<file path="config.mk">
export PLATFORM = asap7
export DESIGN_NAME = alu_arbiter_flat
export DESIGN_NICKNAME = d
export VERILOG_FILES = /design/src/rtl/alu_arbiter_if.sv /design/src/rtl/alu_arbiter.sv /design/src/flat_wrapper.sv
export SDC_FILE = /design/constraint.sdc
export NUM_CORES = 1
export LEC_CHECK = 0
export BUFFER_PORTS_ARGS = -buffer_cell BUFx4_ASAP7_75t_R
export CORE_AREA = 0.5 0.5 13.8 14
export CORNER = TC
export CTS_CLUSTER_SIZE = 20
export DETAILED_ROUTE_END_ITERATION = 12
export DIE_AREA = 0 0 14.3 14.5
export GPL_ROUTABILITY_DRIVEN = 0
export GPL_TIMING_DRIVEN = 0
export HOLD_SLACK_MARGIN = 10.0
export PLACE_DENSITY = 0.84
export SLEW_MARGIN = 15
export SYNTH_ARGS = -nofsm -noshare
export SYNTH_HDL_FRONTEND = slang
export SYNTH_SLANG_ARGS = --single-unit
</file>
<file path="constraint.sdc">
# times in ps, capacitances in fF
create_clock -name soc_clk -period 360 [get_ports soc_clk]
set_input_delay 18 -clock soc_clk [delete_from_list [all_inputs] [get_ports soc_clk]]
set_output_delay 18 -clock soc_clk [all_outputs]
set_load 5 [all_outputs]
</file>
<file path="src/rtl/alu_arbiter_if.sv">
// Requester, ALU-side and response signals shared between alu_arbiter and its environment.
interface alu_arbiter_if;
  localparam int unsigned INSTR_W = 5;
  localparam int unsigned DATA_W  = 32;
  localparam int unsigned FLAGS_W = 5;

  logic               r0_valid;
  logic               r0_ready;
  logic [INSTR_W-1:0] r0_instr;
  logic [DATA_W-1:0]  r0_dat1;
  logic [DATA_W-1:0]  r0_dat2;
  logic               r1_valid;
  logic               r1_ready;
  logic [INSTR_W-1:0] r1_instr;
  logic [DATA_W-1:0]  r1_dat1;
  logic [DATA_W-1:0]  r1_dat2;

  logic               alu_dat_ready;
  logic [INSTR_W-1:0] alu_instr;
  logic [DATA_W-1:0]  alu_dat1;
  logic [DATA_W-1:0]  alu_dat2;
  logic               alu_ready;
  logic [DATA_W-1:0]  alu_out;
  logic               alu_overflow;
  logic               alu_con_met;
  logic               alu_zero;
  logic               alu_err;

  logic               rsp_valid;
  logic               rsp_ready;
  logic               rsp_id;
  logic [DATA_W-1:0]  rsp_out;
  logic [FLAGS_W-1:0] rsp_flags;
  logic               busy;

  modport slave (
    input  r0_valid, r0_instr, r0_dat1, r0_dat2,
           r1_valid, r1_instr, r1_dat1, r1_dat2,
           alu_ready, alu_out, alu_overflow, alu_con_met, alu_zero, alu_err,
           rsp_ready,
    output r0_ready, r1_ready,
           alu_dat_ready, alu_instr, alu_dat1, alu_dat2,
           rsp_valid, rsp_id, rsp_out, rsp_flags, busy
  );

  modport master (
    output r0_valid, r0_instr, r0_dat1, r0_dat2,
           r1_valid, r1_instr, r1_dat1, r1_dat2,
           alu_ready, alu_out, alu_overflow, alu_con_met, alu_zero, alu_err,
           rsp_ready,
    input  r0_ready, r1_ready,
           alu_dat_ready, alu_instr, alu_dat1, alu_dat2,
           rsp_valid, rsp_id, rsp_out, rsp_flags, busy
  );
endinterface

</file>
<file path="src/rtl/alu_arbiter.sv">
// Round-robin sharing of one ALU between two requesters, with timeout and a
// single tagged valid/ready response channel.
module alu_arbiter #(
  parameter int unsigned TIMEOUT_CYCLES = 15
) (
  input  logic          soc_clk,
  input  logic          reset,
  alu_arbiter_if.slave  io_bus
);
  localparam int unsigned INSTR_W = 5;
  localparam int unsigned DATA_W  = 32;
  localparam int unsigned FLAGS_W = 5;
  localparam int unsigned CNT_W   = 8;
  localparam int unsigned CNT_W1  = CNT_W + 1;
  localparam logic [FLAGS_W-1:0] FLAGS_ERR = 5'b01000;
  localparam logic [FLAGS_W-1:0] FLAGS_TMO = 5'b10000;

  typedef enum logic [1:0] {
    ST_IDLE = 2'd0,
    ST_BUSY = 2'd1,
    ST_RESP = 2'd2,
    ST_GAP  = 2'd3
  } state_e;

  state_e             r_state;
  state_e             w_state_n;
  logic               r_last;
  logic               r_id;
  logic [CNT_W-1:0]   r_cnt;
  logic [INSTR_W-1:0] r_instr;
  logic [DATA_W-1:0]  r_dat1;
  logic [DATA_W-1:0]  r_dat2;
  logic [DATA_W-1:0]  r_rsp_out;
  logic [FLAGS_W-1:0] r_rsp_flags;
  logic               r_dat_ready;
  logic               r_rsp_valid;
  logic               r_busy;

  logic               w_grant_vld;
  logic               w_grant_id;
  logic [INSTR_W-1:0] w_req_instr;
  logic [DATA_W-1:0]  w_req_dat1;
  logic [DATA_W-1:0]  w_req_dat2;
  logic               w_alu_done;
  logic               w_timeout;
  logic               w_cnt_hit;

  assign w_cnt_hit = ({1'b0, r_cnt} + {{CNT_W{1'b0}}, 1'b1}) == CNT_W1'(TIMEOUT_CYCLES);

  // Grant selection and next-state; a tie goes to the requester not granted last
  always_comb begin
    w_state_n   = r_state;
    w_grant_vld = 1'b0;
    w_grant_id  = 1'b0;
    w_alu_done  = 1'b0;
    w_timeout   = 1'b0;
    w_req_instr = io_bus.r0_instr;
    w_req_dat1  = io_bus.r0_dat1;
    w_req_dat2  = io_bus.r0_dat2;

    case (r_state)
      ST_IDLE: begin
        if (io_bus.r0_valid && io_bus.r1_valid) begin
          w_grant_vld = 1'b1;
          w_grant_id  = ~r_last;
        end else if (io_bus.r0_valid) begin
          w_grant_vld = 1'b1;
        end else if (io_bus.r1_valid) begin
          w_grant_vld = 1'b1;
          w_grant_id  = 1'b1;
        end
        if (w_grant_id) begin
          w_req_instr = io_bus.r1_instr;
          w_req_dat1  = io_bus.r1_dat1;
          w_req_dat2  = io_bus.r1_dat2;
        end
        if (w_grant_vld) begin
          w_state_n = w_req_instr[INSTR_W-1] ? ST_RESP : ST_BUSY;
        end
      end
      ST_BUSY: begin
        if (io_bus.alu_ready) begin
          w_alu_done = 1'b1;
          w_state_n  = ST_RESP;
        end else if (w_cnt_hit) begin
          w_timeout = 1'b1;
          w_state_n = ST_RESP;
        end
      end
      ST_RESP: begin
        if (io_bus.rsp_ready) w_state_n = ST_GAP;
      end
      ST_GAP:  w_state_n = ST_IDLE;
      default: w_state_n = ST_IDLE;
    endcase
  end

  always_ff @(posedge soc_clk or negedge reset) begin
    if (!reset) r_state <= ST_IDLE;
    else        r_state <= w_state_n;
  end

  // Operand latch, timeout counter and response capture
  always_ff @(posedge soc_clk or negedge reset) begin
    if (!reset) begin
      r_last      <= 1'b1;
      r_id        <= 1'b0;
      r_cnt       <= '0;
      r_instr     <= '0;
      r_dat1      <= '0;
      r_dat2      <= '0;
      r_rsp_out   <= '0;
      r_rsp_flags <= '0;
      r_dat_ready <= 1'b0;
      r_rsp_valid <= 1'b0;
      r_busy      <= 1'b0;
    end else begin
      r_dat_ready <= (w_state_n == ST_BUSY);
      r_rsp_valid <= (w_state_n == ST_RESP);
      r_busy      <= (w_state_n != ST_IDLE);

      if (w_grant_vld) begin
        r_instr <= w_req_instr;
        r_dat1  <= w_req_dat1;
        r_dat2  <= w_req_dat2;
        r_id    <= w_grant_id;
        r_last  <= w_grant_id;
        r_cnt   <= '0;
        if (w_req_instr[INSTR_W-1]) begin
          r_rsp_out   <= '0;
          r_rsp_flags <= FLAGS_ERR;
        end
      end

      if (r_state == ST_BUSY && !w_alu_done && !w_timeout) begin
        r_cnt <= r_cnt + CNT_W'(1);
      end

      if (w_alu_done) begin
        r_rsp_out   <= io_bus.alu_out;
        r_rsp_flags <= {1'b0, io_bus.alu_err, io_bus.alu_zero,
                        io_bus.alu_con_met, io_bus.alu_overflow};
      end else if (w_timeout) begin
        r_rsp_out   <= '0;
        r_rsp_flags <= FLAGS_TMO;
      end
    end
  end

  assign io_bus.r0_ready      = w_grant_vld & ~w_grant_id;
  assign io_bus.r1_ready      = w_grant_vld &  w_grant_id;
  assign io_bus.alu_dat_ready = r_dat_ready;
  assign io_bus.alu_instr     = r_instr;
  assign io_bus.alu_dat1      = r_dat1;
  assign io_bus.alu_dat2      = r_dat2;
  assign io_bus.rsp_valid     = r_rsp_valid;
  assign io_bus.rsp_id        = r_id;
  assign io_bus.rsp_out       = r_rsp_out;
  assign io_bus.rsp_flags     = r_rsp_flags;
  assign io_bus.busy          = r_busy;
endmodule

</file>
<file path="src/flat_wrapper.sv">
// flat-port wrapper written by rule: the top's interface ports become plain ports
module alu_arbiter_flat 
#(
  parameter int unsigned TIMEOUT_CYCLES = 15
)
  (soc_clk, reset, io_bus_r0_valid, io_bus_r0_instr, io_bus_r0_dat1, io_bus_r0_dat2, io_bus_r1_valid, io_bus_r1_instr, io_bus_r1_dat1, io_bus_r1_dat2, io_bus_alu_ready, io_bus_alu_out, io_bus_alu_overflow, io_bus_alu_con_met, io_bus_alu_zero, io_bus_alu_err, io_bus_rsp_ready, io_bus_r0_ready, io_bus_r1_ready, io_bus_alu_dat_ready, io_bus_alu_instr, io_bus_alu_dat1, io_bus_alu_dat2, io_bus_rsp_valid, io_bus_rsp_id, io_bus_rsp_out, io_bus_rsp_flags, io_bus_busy);
  alu_arbiter_if io_bus_i ();
  input  logic soc_clk;
  input  logic reset;
  input wire logic [$bits(io_bus_i.r0_valid)-1:0] io_bus_r0_valid;
  input wire logic [$bits(io_bus_i.r0_instr)-1:0] io_bus_r0_instr;
  input wire logic [$bits(io_bus_i.r0_dat1)-1:0] io_bus_r0_dat1;
  input wire logic [$bits(io_bus_i.r0_dat2)-1:0] io_bus_r0_dat2;
  input wire logic [$bits(io_bus_i.r1_valid)-1:0] io_bus_r1_valid;
  input wire logic [$bits(io_bus_i.r1_instr)-1:0] io_bus_r1_instr;
  input wire logic [$bits(io_bus_i.r1_dat1)-1:0] io_bus_r1_dat1;
  input wire logic [$bits(io_bus_i.r1_dat2)-1:0] io_bus_r1_dat2;
  input wire logic [$bits(io_bus_i.alu_ready)-1:0] io_bus_alu_ready;
  input wire logic [$bits(io_bus_i.alu_out)-1:0] io_bus_alu_out;
  input wire logic [$bits(io_bus_i.alu_overflow)-1:0] io_bus_alu_overflow;
  input wire logic [$bits(io_bus_i.alu_con_met)-1:0] io_bus_alu_con_met;
  input wire logic [$bits(io_bus_i.alu_zero)-1:0] io_bus_alu_zero;
  input wire logic [$bits(io_bus_i.alu_err)-1:0] io_bus_alu_err;
  input wire logic [$bits(io_bus_i.rsp_ready)-1:0] io_bus_rsp_ready;
  output wire logic [$bits(io_bus_i.r0_ready)-1:0] io_bus_r0_ready;
  output wire logic [$bits(io_bus_i.r1_ready)-1:0] io_bus_r1_ready;
  output wire logic [$bits(io_bus_i.alu_dat_ready)-1:0] io_bus_alu_dat_ready;
  output wire logic [$bits(io_bus_i.alu_instr)-1:0] io_bus_alu_instr;
  output wire logic [$bits(io_bus_i.alu_dat1)-1:0] io_bus_alu_dat1;
  output wire logic [$bits(io_bus_i.alu_dat2)-1:0] io_bus_alu_dat2;
  output wire logic [$bits(io_bus_i.rsp_valid)-1:0] io_bus_rsp_valid;
  output wire logic [$bits(io_bus_i.rsp_id)-1:0] io_bus_rsp_id;
  output wire logic [$bits(io_bus_i.rsp_out)-1:0] io_bus_rsp_out;
  output wire logic [$bits(io_bus_i.rsp_flags)-1:0] io_bus_rsp_flags;
  output wire logic [$bits(io_bus_i.busy)-1:0] io_bus_busy;
  assign io_bus_i.r0_valid = io_bus_r0_valid;
  assign io_bus_i.r0_instr = io_bus_r0_instr;
  assign io_bus_i.r0_dat1 = io_bus_r0_dat1;
  assign io_bus_i.r0_dat2 = io_bus_r0_dat2;
  assign io_bus_i.r1_valid = io_bus_r1_valid;
  assign io_bus_i.r1_instr = io_bus_r1_instr;
  assign io_bus_i.r1_dat1 = io_bus_r1_dat1;
  assign io_bus_i.r1_dat2 = io_bus_r1_dat2;
  assign io_bus_i.alu_ready = io_bus_alu_ready;
  assign io_bus_i.alu_out = io_bus_alu_out;
  assign io_bus_i.alu_overflow = io_bus_alu_overflow;
  assign io_bus_i.alu_con_met = io_bus_alu_con_met;
  assign io_bus_i.alu_zero = io_bus_alu_zero;
  assign io_bus_i.alu_err = io_bus_alu_err;
  assign io_bus_i.rsp_ready = io_bus_rsp_ready;
  assign io_bus_r0_ready = io_bus_i.r0_ready;
  assign io_bus_r1_ready = io_bus_i.r1_ready;
  assign io_bus_alu_dat_ready = io_bus_i.alu_dat_ready;
  assign io_bus_alu_instr = io_bus_i.alu_instr;
  assign io_bus_alu_dat1 = io_bus_i.alu_dat1;
  assign io_bus_alu_dat2 = io_bus_i.alu_dat2;
  assign io_bus_rsp_valid = io_bus_i.rsp_valid;
  assign io_bus_rsp_id = io_bus_i.rsp_id;
  assign io_bus_rsp_out = io_bus_i.rsp_out;
  assign io_bus_rsp_flags = io_bus_i.rsp_flags;
  assign io_bus_busy = io_bus_i.busy;
  alu_arbiter #(.TIMEOUT_CYCLES(TIMEOUT_CYCLES)) u_core (.soc_clk(soc_clk), .reset(reset), .io_bus(io_bus_i));
endmodule
</file>
<file path="asap7_excerpts/config.mk">
# From asap7/config.mk (excerpt)
# A value set with ?= is a default, which the design's own settings replace.
export DONT_USE_CELLS          = *x1p*_ASAP7* *xp*_ASAP7*
export DONT_USE_CELLS          += SDF* ICG*
export IO_PLACER_H             ?= M4
export IO_PLACER_V             ?= M5
export PLACE_DENSITY ?= 0.60
export MIN_ROUTING_LAYER       ?= M2
export MIN_CLK_ROUTING_LAYER   ?= M4
export MAX_ROUTING_LAYER       ?= M7
</file>
<file path="asap7_excerpts/tech.lef">
# From asap7/lef/asap7_tech_1x_201209.lef (excerpt)
LAYER M2
  TYPE ROUTING ;
  DIRECTION HORIZONTAL ;
  WIDTH 0.018 ;
  PITCH 0.045 0.036 ;
END M2
LAYER M3
  TYPE ROUTING ;
  DIRECTION VERTICAL ;
  PITCH 0.036 ;
  WIDTH 0.018 ;
END M3
LAYER M4
  TYPE ROUTING ;
  DIRECTION HORIZONTAL ;
  PITCH 0.048 ;
  WIDTH 0.024 ;
END M4
LAYER M5
  TYPE ROUTING ;
  DIRECTION VERTICAL ;
  PITCH 0.048 ;
  WIDTH 0.024 ;
END M5
LAYER M6
  TYPE ROUTING ;
  DIRECTION HORIZONTAL ;
  PITCH 0.064 ;
  WIDTH 0.032 ;
END M6
LAYER M7
  TYPE ROUTING ;
  DIRECTION VERTICAL ;
  PITCH 0.064 ;
  WIDTH 0.032 ;
  TYPE ROUTING ;
  DIRECTION VERTICAL ;
END M7
# From asap7/lef/asap7sc7p5t_28_R_1x_220121a.lef (excerpt)
SITE asap7sc7p5t
  CLASS CORE ;
  SIZE 0.054 BY 0.270 ;
END asap7sc7p5t
</file>
<file path="asap7_excerpts/setRC.tcl">
# From asap7/setRC.tcl (excerpt)
# kohm/um and fF/um, for estimates until the routed wires are extracted.
set_layer_rc -layer M2 -resistance 4.62311E-02 -capacitance 1.84542E-01
set_layer_rc -layer M3 -resistance 3.63251E-02 -capacitance 1.53955E-01
set_layer_rc -layer M4 -resistance 2.03083E-02 -capacitance 1.89434E-01
set_layer_rc -layer M5 -resistance 1.93005E-02 -capacitance 1.71593E-01
set_layer_rc -layer M6 -resistance 1.18619E-02 -capacitance 1.76146E-01
set_layer_rc -layer M7 -resistance 1.25311E-02 -capacitance 1.47030E-01
set_wire_rc -signal -resistance 3.23151E-02 -capacitance 1.73323E-01
set_wire_rc -clock -resistance 5.13971E-02 -capacitance 1.44549E-01
</file>
<file path="asap7_excerpts/cells.lib">
/* Parts of the Liberty data used for synthesis and timing (excerpt, values as in the source). It
   holds, for a selection of cell families, the type with the most total area after synthesis (run
   1). Some cells of the worst setup path after layout (run 1) are included. Delay tables are given
   for some arcs of that path. Of an arc's conditions, only those that set its delay on the path are
   kept. Units and nominal conditions, the same in each file, are given once. Everything else is
   left out. */
/* asap7/lib/NLDM/asap7sc7p5t_AO_RVT_TT_nldm_211120.lib.gz */
library (asap7sc7p5t_AO_RVT_TT_nldm_211120) {
  delay_model : table_lookup;
  capacitive_load_unit (1,ff);
  leakage_power_unit : "1pW";
  time_unit : "1ps";
  voltage_unit : "1V";
  nom_temperature : 25;
  nom_voltage : 0.7;
  operating_conditions (PVT_0P7V_25C) {
    process : 1;
    temperature : 25;
    voltage : 0.7;
  }
  lu_table_template (delay_template_7x7_x1) {
    variable_1 : input_net_transition;
    variable_2 : total_output_net_capacitance;
  }
  cell (AO21x1_ASAP7_75t_R) {
    area : 0.08748;
    leakage_power () {
      value : 121.333;
    }
    pin (Y) {
      direction : output;
      function : "(A1 * A2) + (B)";
      max_capacitance : 46.08;
    }
    pin (A1) {
      direction : input;
      capacitance : 0.556025;
      rise_capacitance : 0.556025;
      fall_capacitance : 0.547479;
    }
    pin (A2) {
      direction : input;
      capacitance : 0.57002;
      rise_capacitance : 0.57002;
      fall_capacitance : 0.56961;
    }
    pin (B) {
      direction : input;
      capacitance : 0.570737;
      rise_capacitance : 0.56451;
      fall_capacitance : 0.570737;
    }
  }
  cell (AOI211x1_ASAP7_75t_R) {
    area : 0.17496;
    pin (Y) {
      direction : output;
      function : "(!A1 * !B * !C) + (!A2 * !B * !C)";
      max_capacitance : 46.08;
      timing () {
        related_pin : "B";
        timing_sense : negative_unate;
        timing_type : combinational;
        when : "(!A1 * A2 * !C)";
        cell_rise (delay_template_7x7_x1) {
          index_1 ("5, 10, 20, 40, 80, 160, 320");
          index_2 ("0.72, 1.44, 2.88, 5.76, 11.52, 23.04, 46.08");
          values ( \
            "12.9564, 17.1978, 25.5818, 42.2558, 75.5367, 142.042, 275.055", \
            "14.2052, 18.4741, 26.8964, 43.6016, 76.8859, 143.404, 276.43", \
            "16.6929, 21.0094, 29.4314, 46.1178, 79.5266, 145.912, 278.906", \
            "20.1938, 25.3675, 34.4912, 51.2719, 84.687, 151.073, 284.113", \
            "25.2156, 31.6487, 42.6199, 61.351, 94.9702, 160.942, 294.46", \
            "31.5902, 40.0494, 54.1154, 77.2343, 114.653, 182.498, 314.935", \
            "39.9903, 51.1003, 69.4549, 99.2544, 145.014, 222.371, 355.777" \
          );
        }
      }
    }
    pin (A1) {
      direction : input;
      capacitance : 0.821352;
      rise_capacitance : 0.813361;
      fall_capacitance : 0.821352;
    }
    pin (A2) {
      direction : input;
      capacitance : 0.905058;
      rise_capacitance : 0.889274;
      fall_capacitance : 0.905058;
    }
    pin (B) {
      direction : input;
      capacitance : 0.880672;
      rise_capacitance : 0.866963;
      fall_capacitance : 0.880672;
    }
    pin (C) {
      direction : input;
      capacitance : 0.96419;
      rise_capacitance : 0.96419;
      fall_capacitance : 0.96351;
    }
  }
}
/* asap7/lib/NLDM/asap7sc7p5t_INVBUF_RVT_TT_nldm_220122.lib.gz */
library (asap7sc7p5t_INVBUF_RVT_TT_nldm_211120) {
  cell (INVx1_ASAP7_75t_R) {
    area : 0.04374;
    leakage_power () {
      value : 51.1588;
    }
    pin (Y) {
      direction : output;
      function : "!A";
      max_capacitance : 46.08;
    }
    pin (A) {
      direction : input;
      capacitance : 0.619928;
      rise_capacitance : 0.619928;
      fall_capacitance : 0.619647;
    }
  }
}
/* asap7/lib/NLDM/asap7sc7p5t_OA_RVT_TT_nldm_211120.lib.gz */
library (asap7sc7p5t_OA_RVT_TT_nldm_211120) {
  cell (OA21x2_ASAP7_75t_R) {
    area : 0.10206;
    leakage_power () {
      value : 177.822;
    }
    pin (Y) {
      direction : output;
      function : "(A1 * B) + (A2 * B)";
      max_capacitance : 92.16;
    }
    pin (A1) {
      direction : input;
      capacitance : 0.554684;
      rise_capacitance : 0.547145;
      fall_capacitance : 0.554684;
    }
    pin (A2) {
      direction : input;
      capacitance : 0.584891;
      rise_capacitance : 0.583924;
      fall_capacitance : 0.584891;
    }
    pin (B) {
      direction : input;
      capacitance : 0.572654;
      rise_capacitance : 0.572654;
      fall_capacitance : 0.565111;
    }
  }
}
/* asap7/lib/NLDM/asap7sc7p5t_SEQ_RVT_TT_nldm_220123.lib */
library (asap7sc7p5t_SEQ_RVT_TT_nldm_220123) {
  lu_table_template (delay_template_7x7) {
    variable_1 : input_net_transition;
    variable_2 : total_output_net_capacitance;
  }
  cell (DFFASRHQNx1_ASAP7_75t_R) {
    area : 0.37908;
    leakage_power () {
      value : 288.555;
    }
    pin (QN) {
      direction : output;
      function : "IQN";
      max_capacitance : 46.08;
      timing () {
        related_pin : "CLK";
        timing_sense : non_unate;
        timing_type : rising_edge;
        cell_rise (delay_template_7x7) {
          index_1 ("5, 10, 20, 40, 80, 160, 320");
          index_2 ("0.72, 1.44, 2.88, 5.76, 11.52, 23.04, 46.08");
          values ( \
            "51.286, 56.4726, 65.0016, 79.1087, 103.387, 149.391, 240.437", \
            "53.0107, 58.1956, 66.7304, 80.8384, 105.117, 151.12, 242.151", \
            "56.3661, 61.5683, 70.0939, 84.197, 108.496, 154.343, 245.679", \
            "61.9452, 67.1315, 75.668, 89.7751, 114.05, 160.054, 251.087", \
            "69.8395, 75.034, 83.5705, 97.6775, 121.97, 167.944, 259.157", \
            "80.5917, 85.7686, 94.3048, 108.414, 132.658, 178.637, 269.669", \
            "94.6007, 99.7828, 108.309, 122.414, 146.703, 192.672, 283.54" \
          );
        }
      }
    }
    pin (CLK) {
      direction : input;
      capacitance : 0.462899;
      rise_capacitance : 0.462899;
      fall_capacitance : 0.461096;
    }
    pin (D) {
      direction : input;
      capacitance : 0.561679;
      rise_capacitance : 0.561679;
      fall_capacitance : 0.558755;
    }
    pin (RESETN) {
      direction : input;
      capacitance : 0.73979;
      rise_capacitance : 0.73979;
      fall_capacitance : 0.737324;
    }
    pin (SETN) {
      direction : input;
      capacitance : 1.07945;
      rise_capacitance : 1.07724;
      fall_capacitance : 1.07945;
    }
    ff (IQN,IQNN) {
      clear : "!SETN";
      clocked_on : "CLK";
      next_state : "!D";
      preset : "!RESETN";
    }
  }
}
/* asap7/lib/NLDM/asap7sc7p5t_SIMPLE_RVT_TT_nldm_211120.lib.gz */
library (asap7sc7p5t_SIMPLE_RVT_TT_nldm_211120) {
  lu_table_template (delay_template_7x7_x1) {
    variable_1 : input_net_transition;
    variable_2 : total_output_net_capacitance;
  }
  cell (NAND2x2_ASAP7_75t_R) {
    area : 0.1458;
    pin (Y) {
      direction : output;
      function : "(!A) + (!B)";
      max_capacitance : 92.16;
      timing () {
        related_pin : "B";
        timing_sense : negative_unate;
        timing_type : combinational;
        cell_fall (delay_template_7x7_x1) {
          index_1 ("5, 10, 20, 40, 80, 160, 320");
          index_2 ("1.44, 2.88, 5.76, 11.52, 23.04, 46.08, 92.16");
          values ( \
            "6.6907, 8.81824, 12.998, 21.2762, 37.8452, 70.8431, 136.907", \
            "8.28015, 10.4692, 14.6821, 22.9604, 39.4887, 72.4821, 138.552", \
            "10.3667, 13.2746, 17.8812, 26.0806, 42.7069, 75.7396, 141.691", \
            "13.0418, 17.0663, 23.338, 32.9277, 49.4609, 82.2981, 148.243", \
            "16.1875, 21.5632, 30.1308, 43.3229, 62.8955, 95.7651, 161.889", \
            "19.5109, 26.8865, 38.7054, 56.6255, 83.0097, 122.877, 189.065", \
            "21.7025, 32.0302, 47.9906, 72.6383, 109.152, 162.403, 242.43" \
          );
        }
      }
    }
    pin (A) {
      direction : input;
      capacitance : 1.92205;
      rise_capacitance : 1.92205;
      fall_capacitance : 1.84754;
    }
    pin (B) {
      direction : input;
      capacitance : 2.03952;
      rise_capacitance : 2.03814;
      fall_capacitance : 2.03952;
    }
  }
}
</file>
Cells and area after synthesis (run 1), for the excerpt's cell types --
Cells by type:
- DFFASRHQNx1 | count 121, total area 45.869 um^2
- AO21x1 | count 147, total area 12.860 um^2
- OA21x2 | count 72, total area 7.348 um^2
- INVx1 | count 125, total area 5.468 um^2
- NAND2x2 | count 2, total area 0.292 um^2
- AOI211x1 | count 1, total area 0.175 um^2
- types not in the excerpt (21) | count 125, total area 12.408 um^2
- total | count 593, total area 84.418 um^2

Slew, load and delay along the final worst setup path (run 1) --
Loads are pin plus wire capacitance. Wire resistance can move a delay away from a plain table lookup.
Launch: path kind reg2out, launch clock arrival 82.9 ps
Arc by arc:
- DFFASRHQNx1 | pins CLK->QN, edges rise->rise, wire delay to the input 0.0 ps, slew at the input 13.7 ps, fanout 5, load capacitance 5.06 fF, arc delay 78.4 ps, output arrival 161.3 ps
- NAND2x2 | pins B->Y, edges rise->fall, wire delay to the input 0.6 ps, slew at the input 59.8 ps, fanout 5, load capacitance 4.56 fF, arc delay 23.4 ps, output arrival 185.3 ps
- AOI211x1 | pins B->Y, edges fall->rise, wire delay to the input 0.4 ps, slew at the input 30.0 ps, fanout 6, load capacitance 7.56 fF, arc delay 58.0 ps, output arrival 243.6 ps
- BUFx6f | pins A->Y, edges rise->rise, wire delay to the input 2.6 ps, slew at the input 109.4 ps, fanout 10, load capacitance 8.89 fF, arc delay 39.0 ps, output arrival 285.2 ps
- BUFx6f | pins A->Y, edges rise->rise, wire delay to the input 2.5 ps, slew at the input 22.6 ps, fanout 10, load capacitance 7.85 fF, arc delay 23.7 ps, output arrival 311.4 ps
- BUFx4 | pins A->Y, edges rise->rise, wire delay to the input 0.7 ps, slew at the input 17.2 ps, fanout 1, load capacitance 5.15 fF, arc delay 30.8 ps, output arrival 342.9 ps
End of the path: data arrival time 343.3 ps, required time 342.0 ps, setup slack -1.3 ps

==> flow_metrics.py, run 1 <==
metrics = {
    "outcome": {
        "status": "complete, but fails checks",
        "violations": "negative setup slack",
    },
    "layout": {
        "fillerInstances": 551,
        "layout.nets": 1543,
        "syn_to_final_growth_pct": 80.7,
        "antenna_cells": 0,
        "multi_input_area_um2": 29.8,
        "final_area_um2": 153,
        "drive_above_1_share_pct": 57.4,
        "fin_cells": 1473,
        "final_util_pct": 87.2,
        "seq_area_um2": 45.9,
    },
    "die": {
        "initial_core_util_pct": 48.2,
        "core-area_um2": 175,
        "ioPinCount": 292,
        "die_h_um": 14.5,
        "die_w_um": 14.3,
        "die_area_um2": 207,
        "row_count": 49,
    },
    "worst_setup_path": {
        "r2r_slack_ps": 25,
        "crit_path_cell_trace": "NAND2x2, AOI211x1, BUFx6f, BUFx6f, BUFx4",
        "critPathBufInv": 3,
        "cp.depth": 5,
        "arrival_ps": 343,
        "r2r-start": "u_core.r_state[1]$_DFF_PN0_",
        "rr_worst_depth": 8,
        "crit_fanout": 10,
        "max_stage_delay_ps": 78,
        "path_class": "flip-flop to output pin",
        "startpoint_type": "flip-flop",
        "endpoint_kind": "output pin",
        "r2r_end": "u_core.io_bus.alu_dat2[4]$_DFFE_PN0P_",
        "cp.required_ps": 342,
        "crit_path_start": "u_core.r_state[1]$_DFF_PN0_",
        "cpMaxStageDelayCell": "DFFASRHQNx1",
        "critPathTopFamily": "buffers and inverters",
        "endpoint": "io_bus_r0_ready",
        "crit_top_cell": "BUFx6f",
    },
    "synth": {
        "synth_cells": 593,
        "synth_cell_types": 27,
        "synth_top_cell_area_share_pct": 54.3,
        "yosys_warnings": 1,
        "async_reset_ff_share_pct": 100,
        "ys.flop_type": "DFFASRHQNx1",
        "synth_common_cells": "147 x AO21x1, 125 x INVx1, 121 x DFFASRHQNx1",
        "yosys-top-cells-area": "DFFASRHQNx1 54%, AO21x1 15%, OA21x2 8.7%",
        "syn-cell-area_um2": 84.4,
        "postSynthAreaPerCell_um2": 0.142,
        "ys_seq_area_share_pct": 54.3,
        "synth.largest_area_cell": "DFFASRHQNx1",
        "ys_ff_latch": 121,
        "synth.most_common_cell": "AO21x1",
    },
    "clocking": {
        "cts_made_buffers": 17,
        "clk_latency_ps": 83,
        "clockBufferDepth": 2,
        "cts_tree": "done",
        "cts_root_buf": "BUFx4",
        "clkTransAtPathRegs_ps": 14,
        "htreeDepth": 4,
        "cts_resized": 0,
        "clock-sinks": 121,
    },
    "global_routing": {
        "grt_pass1_wl_mm": 4.18,
        "grt_pass1_vias": 8436,
        "groute.usage.overall_pct": 16.0,
        "grt-ovfl-total": 0,
        "grt_max_degree": 50,
    },
    "timing": {
        "slew_viol_final": 0,
        "slew_headroom_pct": 47.9,
        "clock-skew-final_ps": 4.53,
        "finalSetupTns_ps": -1.32,
        "setup_ws_ps": -1.32,
        "post-route-period-util_pct": 100,
        "finalHoldViolCount": 0,
        "fmax_mhz": 2770,
        "setup_viol": 1,
        "fin_crit_ps": 361,
        "worst_pin_slew_ps": 167,
    },
    "power_and_ir_drop": {
        "total_power_mw": 2.72,
        "p_leak_nw": 132,
        "vdd.ir_drop.worst_mv": 5.40,
        "p_per_area_mw_per_mm2": 17800,
    },
    "routing": {
        "first_pass_iters": 4,
        "drt_iter0_markers": 186,
        "viasPerCell": 6.63,
        "postRouteAntennaNets": 0,
        "wl_per_cell_um": 2.26,
        "drcViolationCount": 0,
        "vias": 9767,
        "wl_mm": 3.32,
    },
    "placed_design": {
        "placedInstanceArea_um2": 123,
        "io_buffers": 291,
        "dp_hpwl_mm": 1.73,
        "dp.cells": 1104,
    },
    "job": {
        "cap_violations": 0,
    },
    "hold_path": {
        "hold_class": "input pin to flip-flop",
    },
}
## sequential cells by signal (all words and copies together) (netlist names), 2 cells and up
| name | count |
|---|---|
| u_core.io_bus.rsp_flags | 5 |
| u_core.r_state | 2 |
| u_core.io_bus.rsp_out | 32 |
| u_core.r_cnt | 8 |
| u_core.io_bus.alu_dat1 | 32 |
| u_core.io_bus.alu_instr | 5 |
| u_core.io_bus.alu_dat2 | 32 |
## per-stage QoR
step	worst slack [ps]	hold WS (ps)
5_1_grt	-5.35	9.21
6_report	-1.32	12.4
2_1_floorplan	98.4	-8.67
3_3_place_gp	70.1	48.8
4_1_cts	6.42	-17.5
3_5_place_dp	68.4	38.2
## report_power, final
group | total (mW) | switching [mW] | internal [mW]
Clock | 0.420 | 0.173 | 0.247
Combinational | 1.60 | 0.838 | 0.762
Sequential | 0.703 | 0.0735 | 0.629
## per-layer routing
layer | wire length, um | vias up | GRT usage (%) | share of wire [%]
M7 | 0 | - | 0 | 0
M2 | 909 | 5019 | 30.0 | 27
M1 | - | 3407 | - | -
M5 | 173 | 6 | 5.30 | 5.2
M6 | 1 | 0 | 0 | 0.030
M3 | 1720 | 1144 | 34.5 | 52
M4 | 517 | 191 | 8.23 | 16
## worst min-delay path by stage
stage | cells past startpoint | to | start | slack [ps]
after floorplan | 0 | u_core.r_last$_DFFE_PN1P_ | reset | -9
after global routing | 5 | u_core.io_bus.alu_dat2[22]$_DFFE_PN0P_ | io_bus_r1_dat2[22] | 9
after detailed placement | 1 | u_core.io_bus.alu_dat1[0]$_DFFE_PN0P_ | reset | 38
after global placement | 2 | u_core.io_bus.rsp_out[30]$_DFFE_PN0P_ | io_bus_alu_out[30] | 49
final | 5 | u_core.io_bus.alu_dat1[10]$_DFFE_PN0P_ | io_bus_r1_dat1[10] | 12
after CTS | 3 | u_core.io_bus.alu_dat2[3]$_DFFE_PN0P_ | io_bus_r0_dat2[3] | -18
## final cells by class
class | count | share of cell area [%]
inverters | 125 | 3.58
tie cells | 121 | 3.47
repair buffers | 631 | 36.1
clock buffers | 21 | 2.70
clock inverters | 10 | 0.526
multi-input cells | 304 | 19.5
well taps | 98 | 1.87
flip-flops and latches | 121 | 30.1
plain buffers | 42 | 2.15
## tightest hold or removal path: stages
cell	delay [ps]
BUFx4	22
AO21x1	20
OA21x2	16
BUFx2	17
AO21x1	17
## cell families after synthesis
family,Yosys count,synth area share (%)
AO/OA/AOI/OAI,272,31.4
buffers and inverters,167,10.4
flip-flops,121,54.3
AND/OR/NAND/NOR,31,3.64
XOR/XNOR,1,0.207
other,1,0.0518
## repair_timing
action / CTS / global route
hold endpoints to repair: 192 / 43
hold buffers: 230 / 107
setup buffers: 0 / 1
endpoints found under the setup margin: 0 / 1
## cell usage in the layout (no fill, tap or decap), types with 4 or more instances in the layout
| cell type | instances |
|---|---|
| BUFx4 | 292 |
| INVx3 | 6 |
| OA21x2 | 72 |
| DFFASRHQNx1 | 121 |
| BUFx2 | 372 |
| AOI21x1 | 4 |
| BUFx10 | 18 |
| INVx1 | 125 |
| TIEHIx1 | 121 |
| NOR2x1 | 6 |
| OR3x1 | 5 |
| AO21x1 | 147 |
| OAI21x1 | 8 |
| BUFx3 | 6 |
| AO32x1 | 36 |
| OR2x2 | 4 |
| AND3x1 | 5 |
No activity file was read; power rests on OpenSTA's default activity.
==> run 2, diff against run 1 <==
==> constraint.sdc (replaced) <==
# times in ps, capacitances in fF
create_clock -name soc_clk -period 360 [get_ports soc_clk]
set_input_delay 54 -clock soc_clk [delete_from_list [all_inputs] [get_ports soc_clk]]
set_output_delay 54 -clock soc_clk [all_outputs]
set_load 5 [all_outputs]
==> run 2 against run 1 <==
Compared with the run above:
- the run now ends clean
- clock-buffer cell count unchanged
- power is 8.7% lower
- wire length shrank 34%
- global-route usage is 2.9 points lower
- first-iteration DRC count fell by 24%
- register-to-register slack better by 20 ps
- clock skew up 0.27 ps
- combinational power fell by 13%
- critical path depth unchanged
- critical endpoint unchanged
- largest cell class is now sequential cells
==> flow_metrics.py, run 2 (synthesis results as in run 1) <==
metrics = {
    "outcome": {
        "status": "finished, final reports clean",
    },
    "clocking": {
        "htreeDepth": 4,
        "clkTransAtPathRegs_ps": 14,
        "cts_root_buf": "BUFx4",
        "cts_tree": "done",
        "clockBufferDepth": 2,
        "clock-sinks": 121,
        "clk_latency_ps": 82,
        "cts_made_buffers": 17,
    },
    "worst_setup_path": {
        "cpMaxStageDelayCell": "DFFASRHQNx1",
        "path_class": "flip-flop to output pin",
        "cp.required_ps": 306,
        "crit_top_cell": "BUFx6f",
        "crit_path_cell_trace": "NAND2x2, AOI211x1, BUFx6f, BUFx6f, BUFx4",
        "critPathTopFamily": "buffers and inverters",
        "arrival_ps": 301,
        "endpoint_kind": "output pin",
        "max_stage_delay_ps": 79,
        "critPathBufInv": 3,
        "startpoint_type": "flip-flop",
        "crit_fanout": 10,
    },
    "layout": {
        "antenna_cells": 0,
        "syn_to_final_growth_pct": 55.9,
        "final_common_cell": "BUFx4",
        "drive_above_1_share_pct": 46.1,
        "most-common-layout-cells": "292 x BUFx4, 147 x AO21x1, 125 x INVx1",
        "final_util_pct": 75.2,
        "fin_cells": 1183,
        "final_area_um2": 132,
        "layout.nets": 1253,
        "fillerInstances": 860,
    },
    "power_and_ir_drop": {
        "p_sw_share_pct": 38.8,
        "total_power_mw": 2.49,
        "switching_power_uw": 966,
        "vdd.ir_drop.worst_mv": 5.06,
        "power.share.clock_pct": 16.5,
        "pwr-share-seq_pct": 27.7,
        "p_per_area_mw_per_mm2": 18900,
        "combPwrFrac_pct": 55.8,
        "internal-power_mw": 1.52,
        "p_leak_nw": 109,
    },
    "routing": {
        "drcViolationCount": 0,
        "vias": 7499,
        "drt-m2-wl_um": 674,
        "wl_per_cell_um": 1.87,
        "wl_mm": 2.21,
        "first_pass_iters": 4,
        "viasPerCell": 6.34,
        "dr_wl_m4_um": 359,
        "drt_iter0_markers": 142,
        "route.m3.wl_mm": 1.05,
        "postRouteAntennaNets": 0,
    },
    "timing": {
        "setup_ws_ps": 4.95,
        "slew_headroom_pct": 52.2,
        "worst_pin_slew_ps": 153,
        "fmax_mhz": 2820,
        "timing.hold.ws_ps": 14.4,
        "clock-skew-final_ps": 4.81,
        "grt_setup_unrepaired": "yes",
        "finalSetupTns_ps": 0,
        "fin_crit_ps": 355,
        "post-route-period-util_pct": 98.6,
        "setup_viol": 0,
        "slew_viol_final": 0,
        "finalHoldViolCount": 0,
    },
    "die": {
        "die_area_um2": 207,
        "ioPinCount": 292,
        "die_h_um": 14.5,
        "initial_core_util_pct": 48.2,
        "die_w_um": 14.3,
        "row_count": 49,
        "core-area_um2": 175,
    },
    "global_routing": {
        "grt_pass1_vias": 7142,
        "grt-ovfl-total": 0,
        "grt_max_degree": 50,
        "grt_pass1_wl_mm": 3.45,
        "groute.usage.overall_pct": 13.0,
    },
    "placed_design": {
        "dp_hpwl_mm": 1.73,
        "io_buffers": 291,
        "dp.cells": 1104,
        "placedInstanceArea_um2": 123,
        "pre_cts_ws_ps": 60.4,
    },
    "job": {
        "cap_violations": 0,
    },
    "hold_path": {
        "hold_class": "input pin to flip-flop",
    },
}
[run 2: tightest hold or removal path, stage by stage]
cell    delay (ps)
BUFx2           15
BUFx4           24
AO32x1          19
[run 2: power by group through the flow]
stage,sequential [mW],combinational [mW],clock (mW)
after floorplan,0.690,0.915,0
after global placement,0.694,1.35,0
after detailed placement,0.699,1.36,0
after CTS,0.690,1.38,0.414
after global routing,0.698,1.44,0.428
final,0.690,1.39,0.410
[run 2: final timing paths]
path	from	to	slack [ps]	cells past startpoint
setup / recovery	u_core.r_state[1]$_DFF_PN0_	io_bus_r0_ready	5	5
hold / removal	io_bus_alu_out[28]	u_core.io_bus.rsp_out[28]$_DFFE_PN0P_	14	3
setup reg to reg	u_core.r_state[1]$_DFF_PN0_	u_core.io_bus.alu_dat2[25]$_DFFE_PN0P_	45	8
hold reg to reg	u_core.io_bus.rsp_flags[3]$_DFFE_PN0P_	u_core.io_bus.rsp_flags[3]$_DFFE_PN0P_	59	1
max in group asynchronous	reset	u_core.io_bus.alu_dat1[26]$_DFFE_PN0P_	258	4
min in group asynchronous	reset	u_core.io_bus.alu_dat2[31]$_DFFE_PN0P_	26	4
[run 2: layout make-up]
type                       count  area, um2  area share, %
buffer                        41       3.21           2.44
clock buffer                  21       4.13           3.14
clock inverter                10      0.802          0.609
inverter                     125       5.47           4.15
multi-input combinational    304       29.8           22.7
sequential                   121       45.9           34.9
tap                           98       2.86           2.17
tie                          121       5.29           4.02
timing repair buffer         342       34.2           26.0
[run 2: per-layer routing]
layer | vias up | GRT usage (%) | share of wire [%]
M1 | 2827 | - | -
M4 | 153 | 7.51 | 16
M6 | 0 | 0 | 0.045
M2 | 3852 | 26.0 | 31
M7 | - | 0 | 0
M3 | 665 | 25.7 | 47
M5 | 2 | 5.14 | 5.7
[run 2: repair_timing]
action,in CTS,in global routing
endpoints found under the hold margin,71,0
hold buffers,39,0
pin swaps,1,2
gates resized for setup,1,0
endpoints found under the setup margin,2,2
setup buffers,2,8
==> run 3, diff against run 2 <==
BUFFER_PORTS_ARGS = default   (was -buffer_cell BUFx4_ASAP7_75t_R)
CORE_AREA = 0.5 0.5 13 13.2   (was 0.5 0.5 13.8 14)
DIE_AREA = 0 0 13.5 13.7   (was 0 0 14.3 14.5)
DONT_BUFFER_PORTS = 1   (was default)
PLACE_DENSITY = 0.75   (was 0.84)
==> run 3 against run 2 <==
Compared with the run above:
- wire length grew 5.2%
- final cell count fell by 7.8%
- utilization up 0.13 points
- first-iteration DRC count is 61% higher
- power down 7.0%
- worst hold slack worse by 6.2 ps
- clock skew up 0.18 ps
- setup slack gained 9.7 ps
- critical path type unchanged
- largest cell class unchanged
==> flow_metrics.py, run 3 (synthesis results as in run 1) <==
metrics = {
    "placed_design": {
        "placedInstanceArea_um2": 92.3,
        "io_buffers": 0,
        "pre_cts_ws_ps": 57.0,
        "dp_hpwl_mm": 1.44,
    },
    "power_and_ir_drop": {
        "p_sw_share_pct": 41.9,
        "vdd.ir_drop.worst_mv": 5.31,
        "internal-power_mw": 1.34,
        "p_per_area_mw_per_mm2": 19900,
        "p_leak_nw": 88.7,
        "switching_power_uw": 968,
        "power.share.clock_pct": 18.6,
        "pwr-share-seq_pct": 30.1,
        "combPwrFrac_pct": 51.3,
    },
    "layout": {
        "most-common-layout-cells": "288 x BUFx2, 147 x AO21x1, 125 x INVx1",
        "seq_area_um2": 45.9,
        "fillerInstances": 642,
        "multi_input_area_um2": 29.8,
        "antenna_cells": 0,
        "drive_above_1_share_pct": 41.3,
        "final_area_um2": 116,
        "syn_to_final_growth_pct": 37.6,
        "final_common_cell": "BUFx2",
        "layout.nets": 1166,
    },
    "routing": {
        "drt-m2-wl_um": 633,
        "wl_mm": 2.32,
        "drcViolationCount": 0,
        "drt_iter0_markers": 229,
        "route.m3.wl_mm": 1.15,
        "first_pass_iters": 4,
        "wl_per_cell_um": 2.13,
        "viasPerCell": 6.95,
        "dr_wl_m4_um": 408,
        "vias": 7587,
        "postRouteAntennaNets": 0,
        "routed.top_layer": "M6",
    },
    "timing": {
        "grt_setup_unrepaired": "no",
        "fin_crit_ps": 345,
        "setup_viol": 0,
        "post-route-period-util_pct": 95.9,
        "slew_headroom_pct": 26.0,
        "slew_viol_final": 0,
        "finalSetupTns_ps": 0,
        "finalHoldViolCount": 0,
        "clock-skew-final_ps": 4.98,
        "fmax_mhz": 2900,
        "setup_ws_ps": 14.6,
        "worst_pin_slew_ps": 237,
        "timing.hold.ws_ps": 8.19,
    },
    "die": {
        "ioPinCount": 292,
        "row_count": 46,
        "die_w_um": 13.5,
        "die_h_um": 13.7,
        "core-area_um2": 154,
        "die_area_um2": 185,
        "initial_core_util_pct": 54.7,
    },
    "clocking": {
        "cts_root_buf": "BUFx4",
        "clkTransAtPathRegs_ps": 14,
        "cts_made_buffers": 17,
        "cts_tree": "done",
        "clockBufferDepth": 2,
        "clock-sinks": 121,
        "htreeDepth": 4,
        "clk_latency_ps": 82,
    },
    "worst_setup_path": {
        "max_stage_delay_ps": 64,
        "critPathTopFamily": "buffers and inverters",
        "startpoint_type": "flip-flop",
        "cpMaxStageDelayCell": "DFFASRHQNx1",
        "cp.required_ps": 306,
        "path_class": "flip-flop to output pin",
        "crit_path_cell_trace": "INVx1, AO21x1, NOR2x1, BUFx3",
        "arrival_ps": 291,
        "critPathBufInv": 2,
        "crit_fanout": 10,
        "endpoint_kind": "output pin",
    },
    "hold_path": {
        "hold_class": "input pin to asynchronous set/reset pin",
    },
    "outcome": {
        "status": "finished, final reports clean",
    },
    "global_routing": {
        "grt_pass1_wl_mm": 3.30,
        "grt_pass1_vias": 6799,
        "grt-ovfl-total": 0,
        "grt_max_degree": 119,
        "groute.usage.overall_pct": 14.1,
    },
    "job": {
        "cap_violations": 0,
    },
}
run 3: changes by cell type in the layout (fill, tap and decap cells not counted), moves of 2 or more:
cell | before | now
INVx5 | 1 | 3
BUFx2 | 73 | 288
BUFx4 | 292 | 1
INVx4 | 3 | 1
BUFx10 | 18 | 20
BUFx3 | 15 | 7
INVx3 | 6 | 4
run 3: cell type report:
class                   count  share of cell area (%)
plain buffers              42                    2.84
clock inverters             8                   0.590
inverters                 125                    4.71
clock buffers              24                    3.88
tie cells                 121                    4.56
flip-flops and latches    121                    39.5
multi-input cells         304                    25.6
repair buffers            254                    16.0
well taps                  92                    2.31
run 3: final timing paths:
kind | startpoint | endpoint | slack (ps) | cells past startpoint
worst min register to register | u_core.r_cnt[3]$_DFFE_PN0P_ | u_core.r_cnt[3]$_DFFE_PN0P_ | 62 | 1
worst max register to register | u_core.r_state[0]$_DFF_PN0_ | u_core.io_bus.rsp_out[2]$_DFFE_PN0P_ | 48 | 7
worst max-delay path | u_core.r_last$_DFFE_PN1P_ | io_bus_r1_ready | 15 | 4
min in group soc_clk | io_bus_alu_ready | u_core.r_cnt[1]$_DFFE_PN0P_ | 18 | 3
worst min-delay path | reset | u_core.io_bus.alu_dat1[8]$_DFFE_PN0P_ | 8 | 3
max in group asynchronous | reset | u_core.r_last$_DFFE_PN1P_ | 245 | 3
run 3: power by group through the flow:
stage | clock [mW] | combinational [mW] | sequential (mW)
floorplan | 0 | 0.915 | 0.690
global placement | 0 | 0.992 | 0.696
detailed placement | 0 | 1.00 | 0.699
CTS | 0.432 | 1.13 | 0.692
global route | 0.449 | 1.22 | 0.703
finish | 0.431 | 1.19 | 0.695
run 3: per-stage QoR:
step	instances	util [%]	power (mW)
after floorplan	713	-	1.61
after global placement	805	59.9	1.69
after detailed placement	805	59.9	1.70
after CTS	1006	71.3	2.25
after global routing	1091	75.3	2.37
final	1091	75.3	2.31
run 3: worst min-delay path, cell delays in order:
cell and delay [ps]:
BUFx2 13, BUFx2 16, BUFx8 40
run 3: metal layers:
layer | vias up | GRT usage, %
M4 | 196 | 7.35
M2 | 3827 | 28.0
M7 | - | 0
M1 | 2655 | -
M6 | 0 | 0
M5 | 4 | 4.52
M3 | 905 | 29.4
run 3: what timing repair did:
| action | CTS | global route |
|---|---|---|
| endpoints found under the hold margin | 229 | 63 |
| cloned | 0 | 0 |
| hold buffers | 168 | 85 |
| endpoints found under the setup margin | 1 | 1 |
| setup buffers | 1 | 0 |
| pin swaps | 1 | 0 |
